==> config.mk <==
export PLATFORM = asap7
export DESIGN_NAME = mul8_err_monitor
export DESIGN_NICKNAME = d
export VERILOG_FILES = /design/src/rtl/mul8_eval_pkg.sv /design/src/rtl/mul8_exact.sv /design/src/rtl/mul8_err_monitor.sv
export SDC_FILE = /design/constraint.sdc
export NUM_CORES = 1
export LEC_CHECK = 0
export BUFFER_PORTS_ARGS = -buffer_cell BUFx4_ASAP7_75t_R
export CORE_ASPECT_RATIO = 1.4
export CORE_UTILIZATION = 60
export CORNER = TC
export CTS_BUF_LIST = BUFx8_ASAP7_75t_R
export DETAILED_ROUTE_END_ITERATION = 12
export PLACE_DENSITY = 0.81
export SYNTH_ARGS = -nofsm -noshare
export SYNTH_HDL_FRONTEND = slang
export SYNTH_SLANG_ARGS = --single-unit
==> constraint.sdc <==
# times in ps, capacitances in fF
create_clock -name clk -period 2200 [get_ports clk]
set_input_delay 440 -clock clk [delete_from_list [all_inputs] [get_ports clk]]
set_output_delay 440 -clock clk [all_outputs]
set_load 5 [all_outputs]
==> src/rtl/mul8_eval_pkg.sv <==
// Shared definitions for the 8x8 multiplier evaluation blocks.
//   OP_W / PROD_W       : operand and product widths of the multiplier under test
//   CNT_W_DEF / SUM_W_DEF: default counter and error-accumulator widths
//   state_t             : control states of the error monitor
package mul8_eval_pkg;

    localparam int unsigned OP_W      = 8;
    localparam int unsigned PROD_W    = 16;
    localparam int unsigned CNT_W_DEF = 17;
    localparam int unsigned SUM_W_DEF = 32;

    typedef enum logic [1:0] {
        ST_IDLE,
        ST_RUN,
        ST_DRAIN,
        ST_DONE
    } state_t;

endpackage

==> src/rtl/mul8_exact.sv <==
// Combinational exact 8x8 unsigned multiplier; golden reference for
// approximate-multiplier evaluation.
//   a, b : OP_W-bit unsigned operands
//   p    : PROD_W-bit exact product a*b
module mul8_exact
    import mul8_eval_pkg::*;
(
    input  logic [OP_W-1:0]   a,
    input  logic [OP_W-1:0]   b,
    output logic [PROD_W-1:0] p
);

    assign p = PROD_W'(a) * PROD_W'(b);

endmodule

==> src/rtl/mul8_err_monitor.sv <==
// Streaming error-metrics accumulator for an 8x8 approximate multiplier.
// Accumulates absolute-error sum (saturating), worst-case error, error count
// and sample count over a run of num_samples beats.
//   clk, rst            : clock, synchronous active-high reset
//   start, num_samples  : run launch (honoured only when idle) and run length
//   in_valid/in_ready   : beat handshake; ready only while running
//   in_a, in_b, in_p    : operands and approximate product
//   busy, done          : run in progress / one-cycle completion pulse
//   err_sum, err_max, err_cnt, smp_cnt : accumulated results
module mul8_err_monitor
    import mul8_eval_pkg::*;
#(
    parameter int unsigned CNT_W = CNT_W_DEF,
    parameter int unsigned SUM_W = SUM_W_DEF
) (
    input  logic              clk,
    input  logic              rst,
    input  logic              start,
    input  logic [CNT_W-1:0]  num_samples,
    input  logic              in_valid,
    output logic              in_ready,
    input  logic [OP_W-1:0]   in_a,
    input  logic [OP_W-1:0]   in_b,
    input  logic [PROD_W-1:0] in_p,
    output logic              busy,
    output logic              done,
    output logic [SUM_W-1:0]  err_sum,
    output logic [PROD_W-1:0] err_max,
    output logic [CNT_W-1:0]  err_cnt,
    output logic [CNT_W-1:0]  smp_cnt
);

    // Wide enough to hold err_sum + d without losing the carry for any SUM_W.
    localparam int unsigned ACC_W = ((SUM_W > PROD_W) ? SUM_W : PROD_W) + 1;

    state_t             state, state_next;
    logic [CNT_W-1:0]   remaining;
    logic               accept;
    logic               start_ok;

    logic [PROD_W-1:0]  exact;
    logic               s1_valid;
    logic [PROD_W-1:0]  s1_exact;
    logic [PROD_W-1:0]  s1_p;

    logic [PROD_W-1:0]  d;
    logic [ACC_W-1:0]   sum_wide;
    logic [SUM_W-1:0]   sum_next;

    assign start_ok = (state == ST_IDLE) && start;
    assign accept   = in_valid && in_ready;

    // ---------------- FSM: state register ----------------
    always_ff @(posedge clk) begin
        if (rst) state <= ST_IDLE;
        else     state <= state_next;
    end

    // ---------------- FSM: next state ----------------
    // A zero-length run still passes through DRAIN so done appears two
    // cycles after start, with the (empty) pipeline trivially retired.
    always_comb begin
        state_next = state;
        unique case (state)
            ST_IDLE:  if (start) state_next = (num_samples == '0) ? ST_DRAIN : ST_RUN;
            ST_RUN:   if (accept && remaining == CNT_W'(1)) state_next = ST_DRAIN;
            ST_DRAIN: state_next = ST_DONE;
            ST_DONE:  state_next = ST_IDLE;
            default:  state_next = ST_IDLE;
        endcase
    end

    // ---------------- FSM: outputs ----------------
    always_comb begin
        in_ready = (state == ST_RUN);
        busy     = (state != ST_IDLE);
        done     = (state == ST_DONE);
    end

    // ---------------- remaining-beat counter ----------------
    always_ff @(posedge clk) begin
        if (rst)           remaining <= '0;
        else if (start_ok) remaining <= num_samples;
        else if (accept)   remaining <= remaining - CNT_W'(1);
    end

    // ---------------- S1: exact product ----------------
    mul8_exact u_exact (
        .a (in_a),
        .b (in_b),
        .p (exact)
    );

    always_ff @(posedge clk) begin
        if (rst) begin
            s1_valid <= 1'b0;
            s1_exact <= '0;
            s1_p     <= '0;
        end else begin
            s1_valid <= accept;
            if (accept) begin
                s1_exact <= exact;
                s1_p     <= in_p;
            end
        end
    end

    // ---------------- S2: error and accumulation ----------------
    always_comb begin
        d        = (s1_exact >= s1_p) ? (s1_exact - s1_p) : (s1_p - s1_exact);
        sum_wide = ACC_W'(err_sum) + ACC_W'(d);
        sum_next = (sum_wide > ACC_W'({SUM_W{1'b1}})) ? '1 : sum_wide[SUM_W-1:0];
    end

    always_ff @(posedge clk) begin
        if (rst || start_ok) begin
            err_sum <= '0;
            err_max <= '0;
            err_cnt <= '0;
            smp_cnt <= '0;
        end else if (s1_valid) begin
            err_sum <= sum_next;
            if (d > err_max) err_max <= d;
            if (d != '0)     err_cnt <= err_cnt + CNT_W'(1);
            smp_cnt <= smp_cnt + CNT_W'(1);
        end
    end

endmodule

== Word-level counts from Yosys, hierarchy flattened ==
Cells that the tools add are included.

* Input port bits: 53
* Output and inout port bits: 85
* Bits in registers: 134

* Multipliers: 1
* Order comparisons: 3
* Reduce and logical (&&, ||, !) cells: 12
* Multiplexer cells: 8
* Add/sub/neg operators: 6
* Eq/ne operators: 6

{| class="wikitable"
|+ Operators with widths
! kind !! count
|-
| 17-bit by 1-bit adder with 17-bit output, second input constant || 2
|-
| 17-bit two-way mux || 2
|-
| 32-bit by 16-bit adder with 33-bit output || 1
|-
| 33-bit by 32-bit > comparator with 1-bit output, second input constant || 1
|-
| 32-bit two-way mux || 1
|-
| 16-bit subtractor || 2
|-
| 17-bit by 1-bit == test with 1-bit output, second input constant || 1
|-
| 17-bit zero test || 1
|-
| 17-bit by 1-bit subtractor with 17-bit output, second input constant || 1
|-
| 16-bit greater-or-equal comparator || 1
|-
| 16-bit > comparator || 1
|-
| 8-bit by 8-bit multiplier with 16-bit output || 1
|-
| 16-bit two-way mux || 1
|-
| 16-bit nonzero test || 1
|-
| 2-bit case mux with 4 select lines || 1
|-
| 2-bit two-way mux || 3
|-
| 2-bit AND reduction || 3
|-
| 2-bit == test, second input constant || 2
|-
| 2-bit nonzero test || 2
|-
| 1-bit logical AND || 3
|-
| 2-bit by 1-bit == test with 1-bit output, second input constant || 1
|-
| 2-bit zero test || 1
|-
| 2-bit by 1-bit inequality test with 1-bit output, second input constant || 1
|-
| 2-bit inequality test, second input constant || 1
|-
| 1-bit logical OR || 1
|}

== Logic depth before layout (Yosys ltp) ==
Gate-level depths: netlist (run 1).

* Depth in word-level cells: 5
* Mapped depth: 24

== Cells and area by module ==
A second synthesis (run 1) with hierarchy kept.

* Cells, all modules: 1616
* Area, all modules: 191.202 um^2

{| class="wikitable"
|+ Modules (own cells, without submodules)
! module !! area each (um^2) !! cells each !! times used !! seq. area each (um^2)
|-
| mul8_err_monitor || 158.747 || 1319 || 1 || 39.074
|-
| mul8_exact || 32.455 || 297 || 1 || 0.000
|}

== Worst setup path before layout (run 1) ==
Ideal clock, no wire load.

* Kind: in2reg
* From: input port in_b[6]
* To: register s1_exact[14]
* Cell stages on the path: 20
* Slack: 1069.9 ps
* Arrival time: 1110.0 ps
* Required time: 2179.9 ps
* Buffers on the path: 1
* Path through: BUFx2 -> AND2x2 -> FAx1 -> INVx1 -> FAx1 -> INVx1 -> FAx1 -> INVx1 -> FAx1 -> OR2x2 -> OA211x2 -> AO222x2 -> OA211x2 -> OA21x2 -> OA21x2 -> OA22x2 -> MAJx2 -> MAJx2 -> XNOR2x2 -> OA211x2

* Cells in the longest elaborated chain, start to end: 1

{| class="wikitable"
|+ RTL lines
! item !! RTL line !! text
|-
| from (decl) || mul8_err_monitor.sv:23 || <nowiki>input logic [OP_W-1:0] in_b,</nowiki>
|-
| 8-bit by 8-bit multiplier with 16-bit output || mul8_exact.sv:13 || <nowiki>assign p = PROD_W'(a) * PROD_W'(b);</nowiki>
|-
| to (signal assigned) || mul8_err_monitor.sv:102 || <nowiki>s1_exact <= exact;</nowiki>
|-
| to (decl) || mul8_err_monitor.sv:43 || <nowiki>logic [PROD_W-1:0] s1_exact;</nowiki>
|}

No other way between the ends.
A chain may end at the register's enable or synchronous reset.

== Final worst setup path (run 1) ==
* From: input port in_b[2]
* To: register s1_exact[15]

The elaborated chain is that of the path after synthesis.

==> results of run 1 <==
==> kinds of logic (layout without fill, tap and decap cells) <==
family	Yosys count	after routing	synth area share (%)
buffers and inverters	253	365	7.74
DFF	134	134	22.3
adders and majority gates	77	77	7.39
and+or+nand+nor	527	527	27.5
AOI/OAI and AO/OA	354	354	24.3
xor gates and xnor gates	117	117	10.8
==> per-stage QoR <==
stage / instance area, sq um / util [%]
after detailed placement: 189 / 65.8
after floorplan: 175 / -
final: 193 / 67.2
after global placement: 189 / 65.8
after CTS: 193 / 67.2
after global routing: 193 / 67.2
==> synthesized netlist by cell type (50+ instances only) <==
cell	number	area, sq um
AO21x1_ASAP7_75t_R	57	4.99
AND2x2_ASAP7_75t_R	139	12.2
OR3x1_ASAP7_75t_R	58	5.07
AND3x1_ASAP7_75t_R	50	4.37
XNOR2x2_ASAP7_75t_R	92	14.8
OR2x2_ASAP7_75t_R	61	5.34
INVx1_ASAP7_75t_R	189	8.27
OA21x2_ASAP7_75t_R	67	6.84
DFFHQNx1_ASAP7_75t_R	134	39.1
BUFx2_ASAP7_75t_R	51	3.72
NAND2x1_ASAP7_75t_R	96	8.40
OA211x2_ASAP7_75t_R	82	9.56
==> critical path: cells and delay by family <==
kind | cells | cell delay, ps
AOI/OAI and AO/OA | 5 | 117
xor gates and xnor gates | 1 | 48
adders and majority gates | 9 | 399
buffers and inverters | 4 | 91
and+or+nand+nor | 2 | 54
==> path summary, 6_finish.rpt <==
path,startpoint,to,slack (ps)
setup / recovery,in_b[2],s1_exact[15],1097
hold / removal,err_sum[31],err_sum[31],59
setup reg to reg,s1_exact[13],err_sum[27],1338
hold reg to reg,err_sum[31],err_sum[31],59
==> power groups by stage <==
stage               Combinational [mW]  Clock (mW)  Sequential, mW
finish                           0.242      0.0575          0.0838
global route                     0.251      0.0604          0.0840
CTS                              0.241      0.0580          0.0838
detailed placement               0.241           0          0.0862
global placement                 0.238           0          0.0861
floorplan                        0.221           0          0.0851
==> area by class of cell <==
type	count	area, sq um
clock inverters	13	0.846
inverters	190	8.33
flip-flops and latches	134	39.1
well taps	148	4.32
fillers	1595	94.2
repair buffers	144	14.6
multi-input cells	1075	123
clock buffers	18	3.15
==> flip-flops by register name, summed over array words and instances (netlist names) <==
signal and cells:
err_cnt 17, err_max 16, err_sum 32, remaining 17, s1_exact 16, s1_p 16
s1_valid 1, smp_cnt 17, state 2
==> routing by layer <==
metal	routed length [microns]	GRT usage, %	part of all wire (%)	up-vias
M2	1180	22.9	34	7079
M7	0	0	0	-
M3	1940	27.3	56	633
M4	267	2.81	7.7	81
M6	0	0	0	0
M5	69	2.27	2.0	0
M1	-	-	-	5167
==> layout by cell type (no fill, tap or decap), drive strengths merged, types with 38 or more instances in the layout <==
cell    Yosys  layout
INV       190     203
BUF        63     162
AND2      140     140
DFFHQN    134     134
XNOR2     100     100
NAND2      96      96
OA211      82      82
OA21       67      67
OR2        61      61
OR3        58      58
AO21       58      58
AND3       50      50
NOR2       41      41
FA         39      39
MAJ        38      38
==> metrics.sh, run 1 <==
CRIT_PATH_START_KIND='primary input'
GRT_SETUP_UNREPAIRED='false'
END_KIND='flop'
GRT_REMAINING_OVERFLOW=0
PATH_CLK_SLEW_PS=17
POWER.NET_SWITCHING_mW=0.156
SETUP_VIOL_COUNT_FINAL=0
DRC=0
GRT.TOTAL_USAGE_PCT=11.5
TOTAL_NEG_SETUP_SLACK_PS=0
HOLD_VIOLATION_COUNT_IN_THE_FINAL_REPORT=0
CLK_PATH_BUF_DEPTH=2
SHARE_OF_POST_ROUTE_CELLS_WITH_DRIVE_STRENGTH_ABOVE_1_PCT=43.8
DRV_SLEW=0
HP-CLASS='flop to flop'
PERIOD_SHARE_PCT=50.1
SYN_AREA_PER_CELL_SQ_UM=0.120
CTS-RESIZED-GATES=0
WORST_IR_DROP_VDD_V=0.000780
SETUP.WORST_PATH.CLASS='primary input to flop'
NETLIST_INSTANCES=1462
RELSLEWSLACK_PCT=34.9
OUTCOME='complete, no violations'
WIRE_PER_INST_MICRONS=2.00
CTS.HOLD.BUFFERS_ADDED=0
SYNTH_TOP_FLOP_CELL='DFFHQNx1_ASAP7_75t_R'
DIODES=0
GRT_PASS1_WL_MM=5.58
ROW_COUNT=74
GP_CONGESTION=0.572
SYNTH_SEQ_CELLS=134
CTS_NUM_SINKS=134
CTS_SETUP_BUFFERS=0
ROUTED_WL_MM=3.45
SEQ_POWER_SHARE_PCT=21.8
DIE_W_MICRONS=16.4
SEQUENTIAL_CELL_AREA_FRACTION_IN_THE_YOSYS_REPORT_PCT=22.3
POSTSYNTHNETCOUNT=1554
SYNTH-ASYNC-RESET-RATIO_PCT=0
CLOCK-SKEW-FINAL_PS=4.66
FP.DIEH_MICRONS=22.2
P_COMB_SHARE_PCT=63.2
COUNT_OF_CELLS_ALONG_THE_WORST_HOLD_PATH=1
FINAL_NON_FILLER_CELLS=1722
CRITPATHMAXFANOUT=8
LAYOUT_MIN_CYCLE_TIME_PS=1103
ROUTE.ANTENNA.REMAINING_NETS=0
LARGEST_STAGE_DELAY_ON_THE_CRITICAL_PATH_PS=111
POWER_LEAKAGE_nW=182
VIASPERCELL=7.53
POWER_REPORT.INTERNAL_TOTAL_mW=0.228
WORST_PIN_SLEW_PS=208
NUMBER_OF_GLOBAL_ROUTE_VIAS_BEFORE_REPAIR=12300
NUMPLACEDINSTANCES=1691
CP_COMMON_CELL='MAJx2_ASAP7_75t_R'
SYNTHTOLAYOUTAREAGROWTH_PCT=10.1
DRT-INITIAL-DRC-COUNT=350
CORE_AREA_SQ_UM=287
PLACEMENT.IO_BUFFERS=137
WORST_ENDPOINT_REQUIRED_TIME_PS=2250
DISTINCT_CELL_TYPE_COUNT_OF_THE_SYNTHESIZED_NETLIST=46
CLOCK_TREE.ROOT_CELL='BUFx8_ASAP7_75t_R'
SYN-CELL-AREA_SQ_UM=175
WORST_EP_ARRIVAL_TIME_PS=1153
DESIGN.DIE.AREA_SQ_UM=365
CELLPOWERDENSITY_mW_PER_MM2=1990
YS_WARN_COUNT=1
TRITONCTS.NUM_BUFFERS=17
CRIT_PATH_CELL_TRACE='BUFx4 > AND2x2 > FAx1 > XNOR2x2 > FAx1 > INVx1 > FAx1 > INVx1 > FAx1 > MAJx2 > MAJx2 > MAJx2 > MAJx2 > OA21x2 > OA21x2 > OR3x1 > OA21x2 > MAJx2 > INVx1 > AO32x1 > OA21x2'
CRIT_SLOWEST_CELL='FAx1_ASAP7_75t_R'
R2R.WORST_PATH.CELLS=19
IO-PIN-COUNT=138
FINALWORSTSETUPSLACK_PS=1097
INSERTION_DELAY_TO_THE_LATER_SINK_OF_THE_WORST_SKEW_PAIR_PS=65
TIMING.FMAX_MHz=907
PRECTSSETUPSLACK_PS=1028
WORST_HOLD_SLACK_PS=58.9
DETAILROUTE.VIA_COUNT=13000
POWER.TOTAL_mW=0.384
GRT_START_MAX_NET_PINS=76
FINALNETCOUNT=1654
SWSHARE_PCT=40.6
SHARE_CLK_OF_TOTAL_POWER_PCT=15.0
TRITONCTS_CLOCK_TREE='done'
INITIAL_UTILIZATION_PCT=61.0
DETAILEDROUTE.FIRSTPASSITERATIONCOUNT=4
TIMING.MAX_CAP.VIOLATIONS=0
PLACED_WIRE_LENGTH_ESTIMATE_MM=2.79
HTREE_LEVELS=4
Note: power is estimated with default switching activity, not from simulation.
==> run 2, diff against run 1 <==
Clock period 2200 ps to 1060 ps, I/O delays scaled along.
==> run 2 against run 1 <==
Against the previous run:
- worst setup slack lost 910 ps
- die area stayed put
- count of clock-buffer cells in the layout increased by 3
- worst hold slack better by 2.3 ps
- combinational power rose by 110%
- global-route usage about the same
- sequential cell count is the same
- critical path depth stayed put
- register-to-register slack lost 1100 ps
- cell count barely moved
- largest power group unchanged
==> metrics.sh, run 2 (synthesis results as in run 1) <==
OUTCOME='complete, no violations'
POWER_LEAKAGE_nW=183
RELSLEWSLACK_PCT=34.0
CTS_NUM_SINKS=134
TRITONCTS.NUM_BUFFERS=17
GRT.M2_USAGE_PCT=23.2
INITIAL_UTILIZATION_PCT=61.0
GRT.M4_USAGE_PCT=3.05
CTS.HOLD.BUFFERS_ADDED=0
PATH_CLK_SLEW_PS=16
DRT-INITIAL-DRC-COUNT=353
COUNT_OF_CELLS_ALONG_THE_WORST_HOLD_PATH=1
PLACED_CELL_AREA_SQ_UM=189
DRV_SLEW=0
SETUP_VIOL_COUNT_FINAL=0
CP_NUM_BUF_INV=4
DETAILEDROUTE.FIRSTPASSITERATIONCOUNT=4
WORSTHOLDENDPOINT='err_sum[31]'
TOTAL_NEG_SETUP_SLACK_PS=0
CRIT_PATH_CELL_TRACE='BUFx4 > AND2x2 > FAx1 > XNOR2x2 > FAx1 > INVx1 > FAx1 > INVx1 > FAx1 > MAJx2 > MAJx2 > MAJx2 > MAJx2 > OA21x2 > OA21x2 > OR3x1 > OA21x2 > MAJx2 > INVx1 > AO32x1 > OA21x2'
GRT_REMAINING_OVERFLOW=0
CLOCK_TREE.ROOT_CELL='BUFx8_ASAP7_75t_R'
LARGEST_REGISTER='err_sum'
END_KIND='flop'
PLACEMENT.IO_BUFFERS=137
ROUTED_WL_MM=3.43
CRIT_SLOWEST_CELL='FAx1_ASAP7_75t_R'
GRT_PASS1_WL_MM=5.59
GP_CONGESTION=0.570
CP_COMMON_CELL='MAJx2_ASAP7_75t_R'
ROUTE.ANTENNA.REMAINING_NETS=0
WORST_HOLD_SLACK_PS=61.2
SETUP.WORST_PATH.CLASS='primary input to flop'
FINALWORSTSETUPSLACK_PS=186
ROW_COUNT=74
WORST_IR_DROP_VDD_V=0.00145
MOST-COMMON-LAYOUT-CELLS='INVx1_ASAP7_75t_R (190), AND2x2_ASAP7_75t_R (139), BUFx4_ASAP7_75t_R (137)'
FINALNETCOUNT=1654
TOP_DELAY_FAMILY_ON_CRIT_PATH='adder cells'
SYNTHTOLAYOUTAREAGROWTH_PCT=10.5
TRITONCTS_CLOCK_TREE='done'
GRT_START_MAX_NET_PINS=76
DETAILROUTE.VIA_COUNT=13000
GRT_SETUP_UNREPAIRED='false'
HTREE_LEVELS=4
FINALINSTANCEAREA_SQ_UM=194
CRIT_PATH_START_KIND='primary input'
CLK_PATH_BUF_DEPTH=2
SHARE_OF_POST_ROUTE_CELLS_WITH_DRIVE_STRENGTH_ABOVE_1_PCT=44.1
GRT_MOST_USED_LAYER='M3'
TIMING.MAX_CAP.VIOLATIONS=0
CORE_AREA_SQ_UM=287
INSERTION_DELAY_TO_THE_LATER_SINK_OF_THE_WORST_SKEW_PAIR_PS=66
REGTOREGSETUPSLACK_PS=196
FINAL_COMMON_CELL='INVx1_ASAP7_75t_R'
R2R-END='err_sum[27]'
WORST_PIN_SLEW_PS=211
HOLDCRITSTARTPOINT='err_sum[31]'
NUMBER_OF_GLOBAL_ROUTE_VIAS_BEFORE_REPAIR=12200
DIE_W_MICRONS=16.4
R2R.WORST_PATH.CELLS=19
LARGEST_STAGE_DELAY_ON_THE_CRITICAL_PATH_PS=112
FP.DIEH_MICRONS=22.2
FILLCELLCOUNT=1598
IO-PIN-COUNT=138
DESIGN.DIE.AREA_SQ_UM=365
PRECTSSETUPSLACK_PS=116
WIRE_PER_INST_MICRONS=1.99
VIASPERCELL=7.52
CRITPATHMAXFANOUT=8
CLOCK-SKEW-FINAL_PS=5.42
CTS_SETUP_BUFFERS=0
CELLPOWERDENSITY_mW_PER_MM2=4170
GRT.TOTAL_USAGE_PCT=11.6
WORST_EP_ARRIVAL_TIME_PS=924
FLIP_FLOP_COUNT_OF_THE_LARGEST_REGISTER_AFTER_LAYOUT=32
HP-CLASS='flop to flop'
DRC=0
DIODES=0
LAYOUT_MIN_CYCLE_TIME_PS=874
TIMING.FMAX_MHz=1140
CTS-RESIZED-GATES=0
PERIOD_SHARE_PCT=82.4
HOLD_VIOLATION_COUNT_IN_THE_FINAL_REPORT=0
PLACED_WIRE_LENGTH_ESTIMATE_MM=2.78
CRITICAL_PATH.REG2REG.STARTPOINT='s1_p[1]'
WORST_ENDPOINT_REQUIRED_TIME_PS=1111
POWER.TOTAL_mW=0.808
M3_USAGE_PCT=26.7
-- run 2: per-stage QoR --
| stage | utilization, % | std cells |
|---|---|---|
| floorplan | - | 1462 |
| global placement | 65.8 | 1691 |
| detailed placement | 65.8 | 1691 |
| CTS | 67.5 | 1723 |
| global route | 67.5 | 1723 |
| finish | 67.5 | 1723 |
-- run 2: per-layer routing --
metal	vias to the layer above	wire, microns	part of all wire (%)
M7	-	0	0
M3	605	1900	55
M6	0	0	0
M4	73	262	7.6
M5	0	78	2.3
M2	7103	1180	35
M1	5172	-	-
-- run 2: worst max path at each step --
| stage | from | end | slack (ps) | depth (start not counted) |
|---|---|---|---|---|
| 2_1_floorplan | in_b[6] | s1_exact[14] | 158 | 20 |
| 3_3_place_gp | in_b[2] | s1_exact[15] | 126 | 21 |
| 3_5_place_dp | in_b[2] | s1_exact[15] | 116 | 21 |
| 4_1_cts | in_b[2] | s1_exact[15] | 189 | 21 |
| 5_1_grt | s1_p[1] | err_sum[27] | 158 | 19 |
| 6_report | in_a[4] | s1_exact[15] | 186 | 21 |
-- run 2: final cells by class --
class,count,area (sq um),share of cell area [%]
multi-input combinational,1075,123,63.3
sequential,134,39.1,20.2
timing repair buffer,144,14.6,7.54
inverter,190,8.33,4.30
tap,148,4.32,2.23
clock buffer,21,3.67,1.90
clock inverter,11,1.09,0.565
-- run 2: worst reg2reg max path: stages, from the launching register on --
cell                  delay, ps
DFFHQNx1_ASAP7_75t_R         71
INVx1_ASAP7_75t_R            33
FAx1_ASAP7_75t_R             74
MAJx2_ASAP7_75t_R            42
OA211x2_ASAP7_75t_R          35
OAI21x1_ASAP7_75t_R          15
BUFx3_ASAP7_75t_R            42
AOI22x1_ASAP7_75t_R          53
FAx1_ASAP7_75t_R             70
AND4x1_ASAP7_75t_R           37
OA211x2_ASAP7_75t_R          31
OR4x1_ASAP7_75t_R            42
OA31x2_ASAP7_75t_R           29
AO21x1_ASAP7_75t_R           28
OAI21x1_ASAP7_75t_R          25
OA221x2_ASAP7_75t_R          32
OA31x2_ASAP7_75t_R           50
NOR3x1_ASAP7_75t_R           73
OR4x1_ASAP7_75t_R            57
AND3x1_ASAP7_75t_R           18
-- run 2: where the power goes --
| group | switching [mW] | internal (mW) | total [mW] |
|---|---|---|---|
| combinational | 0.253 | 0.249 | 0.501 |
| clock | 0.0612 | 0.0711 | 0.132 |
| sequential | 0.0110 | 0.163 | 0.174 |
| total | 0.325 | 0.483 | 0.808 |
==> run 3, diff against run 2 <==
Clock period 1060 ps to 850 ps, I/O delays scaled along.
==> run 3 against run 2 <==
Against the previous run:
- sequential cell count is the same
- wire length grew 0.96%
- sequential power grew 25%
- register-to-register slack lost 170 ps
- cell count grew 1.7%
- sequential share of layout area shrank 0.25 points
- die area is the same
- global-route usage grew 0.10 points
- first-iteration DRC count shrank 14%
- critical path type is now flop to flop
- critical endpoint is now err_sum[27]
- highest routed layer unchanged
==> metrics.sh, run 3 (synthesis results as in run 1) <==
GRT.TOTAL_USAGE_PCT=11.7
CTS-RESIZED-GATES=0
FILLCELLCOUNT=1584
WORST_HOLD_SLACK_PS=57.2
GRT_PASS1_WL_MM=5.64
SHARE_OF_POST_ROUTE_CELLS_WITH_DRIVE_STRENGTH_ABOVE_1_PCT=45.1
CRIT_SLOWEST_CELL='FAx1_ASAP7_75t_R'
TRITONCTS_CLOCK_TREE='done'
TIMING.MAX_CAP.VIOLATIONS=0
POWER_LEAKAGE_nW=186
CRIT_PATH_CELL_TRACE='INVx1 > FAx1 > MAJx2 > OA211x2 > OAI21x1 > NAND2x1 > AOI22x1 > FAx1 > AND4x1 > OA211x2 > OR4x1 > OA31x2 > AO21x1 > OAI21x1 > OA221x2 > OA31x2 > NOR3x1 > OR4x1 > AND3x1'
DIODES=0
CLOCK-SKEW-FINAL_PS=5.08
WIRE_PER_INST_MICRONS=1.98
LARGEST_STAGE_DELAY_ON_THE_CRITICAL_PATH_PS=71
GRT_REMAINING_OVERFLOW=0
HP-CLASS='flop to flop'
PERIOD_SHARE_PCT=96.5
MOST-COMMON-LAYOUT-CELLS='INVx1_ASAP7_75t_R (190), BUFx4_ASAP7_75t_R (137), AND2x2_ASAP7_75t_R (135)'
GRT.M4_USAGE_PCT=2.78
FINALINSTANCEAREA_SQ_UM=196
OUTCOME='complete, no violations'
WORST_ENDPOINT_REQUIRED_TIME_PS=908
DRC=0
DRT-INITIAL-DRC-COUNT=304
REGTOREGSETUPSLACK_PS=30
R2R.WORST_PATH.CELLS=19
CELLPOWERDENSITY_mW_PER_MM2=5230
CRIT_START='s1_p[1]'
TIMING.FMAX_MHz=1220
WORST_SETUP_PATH_ENDPOINT='err_sum[27]'
WORST_EP_ARRIVAL_TIME_PS=878
CTS_SETUP_BUFFERS=0
RELSLEWSLACK_PCT=31.3
FINALNETCOUNT=1683
GRT.M2_USAGE_PCT=22.7
WORST_PIN_SLEW_PS=220
CLOCK_TREE.ROOT_CELL='BUFx8_ASAP7_75t_R'
SETUP.WORST_PATH.CLASS='flop to flop'
POWER.TOTAL_mW=1.02
HOLD_VIOLATION_COUNT_IN_THE_FINAL_REPORT=0
CRITPATHMAXFANOUT=14
M3_USAGE_PCT=27.8
CRITICAL_PATH.REG2REG.STARTPOINT='s1_p[1]'
TRITONCTS.NUM_BUFFERS=17
VIASPERCELL=7.45
DETAILEDROUTE.FIRSTPASSITERATIONCOUNT=4
CTS_NUM_SINKS=134
GRT_SETUP_UNREPAIRED='false'
PLACEMENT.IO_BUFFERS=137
IO-PIN-COUNT=138
CRIT_PATH_START_KIND='flop'
WORST_IR_DROP_VDD_V=0.00183
FINAL_COMMON_CELL='INVx1_ASAP7_75t_R'
INSERTION_DELAY_TO_THE_LATER_SINK_OF_THE_WORST_SKEW_PAIR_PS=66
SETUP_VIOL_COUNT_FINAL=0
R2R-END='err_sum[27]'
CLK_PATH_BUF_DEPTH=2
ROUTE.ANTENNA.REMAINING_NETS=0
DETAILROUTE.VIA_COUNT=13100
FP.DIEH_MICRONS=22.2
LAYOUT_MIN_CYCLE_TIME_PS=820
END_KIND='flop'
DIE_W_MICRONS=16.4
INITIAL_UTILIZATION_PCT=61.0
ROUTED_WL_MM=3.46
ROW_COUNT=74
GRT_START_MAX_NET_PINS=76
NUMBER_OF_GLOBAL_ROUTE_VIAS_BEFORE_REPAIR=12400
SYNTHTOLAYOUTAREAGROWTH_PCT=11.9
DRV_SLEW=0
HTREE_LEVELS=4
LARGEST_REGISTER='err_sum'
FLIP_FLOP_COUNT_OF_THE_LARGEST_REGISTER_AFTER_LAYOUT=32
GRT_MOST_USED_LAYER='M3'
CTS.HOLD.BUFFERS_ADDED=0
PLACED_WIRE_LENGTH_ESTIMATE_MM=2.82
CORE_AREA_SQ_UM=287
GP_CONGESTION=0.575
PATH_CLK_SLEW_PS=16
DESIGN.DIE.AREA_SQ_UM=365
PLACED_CELL_AREA_SQ_UM=192
==> run 3: cell types whose count changed in the layout (fill, tap and decap cells not counted), sizes merged <==
cell	before	now
CKINVDC	1	0
BUF	165	193
INV	200	202
==> run 3: worst max-delay path: cells and delay by family, from the launching register on <==
family / cells / cell delay [ps]
AOI/OAI and AO/OA: 9 / 311
adders and majority gates: 3 / 144
buffers and inverters: 1 / 37
DFF: 1 / 69
and+or+nand+nor: 6 / 237
==> run 3: worst min-delay path by stage <==
stage | start | cells past startpoint | end | slack [ps]
final | err_sum[31] | 1 | err_sum[31] | 57
after global routing | err_sum[31] | 1 | err_sum[31] | 59
after CTS | err_sum[31] | 1 | err_sum[31] | 58
after detailed placement | err_sum[31] | 1 | err_sum[31] | 58
after global placement | err_sum[31] | 1 | err_sum[31] | 58
after floorplan | err_sum[31] | 1 | err_sum[31] | 55
==> run 3: cell type report <==
class                   count  area, sq um  share of cell area (%)
flip-flops and latches    134         39.1                    19.9
inverters                 190         8.33                    4.25
clock inverters            12        0.948                   0.483
clock buffers              20         3.50                    1.78
repair buffers            173         17.1                    8.74
multi-input cells        1075          123                    62.6
well taps                 148         4.32                    2.20
==> run 3: per-stage QoR <==
stage / utilization [%] / TNS (ps) / instances / worst slack (ps)
CTS: 68.3 / 0 / 1752 / 37.1
finish: 68.3 / 0 / 1752 / 30.0
global placement: 66.8 / -5.08 / 1720 / -5.08
detailed placement: 66.8 / -28.3 / 1720 / -13.0
floorplan: - / 0 / 1462 / 0.0334
global route: 68.3 / 0 / 1752 / 2.23
==> run 3: layer usage <==
layer / up-vias / routed length, microns
M2: 7169 / 1170
M4: 73 / 248
M7: - / 0
M5: 0 / 72
M3: 582 / 1970
M6: 0 / 0
M1: 5229 / -
==> run 3: where the power goes <==
| group | total [mW] | switching (mW) | leakage (nW) | internal (mW) |
|---|---|---|---|---|
| Clock | 0.161 | 0.0757 | 5.82 | 0.0852 |
| Sequential | 0.217 | 0.0137 | 29.6 | 0.203 |
| Combinational | 0.647 | 0.321 | 151 | 0.326 |
| Total | 1.02 | 0.410 | 186 | 0.614 |
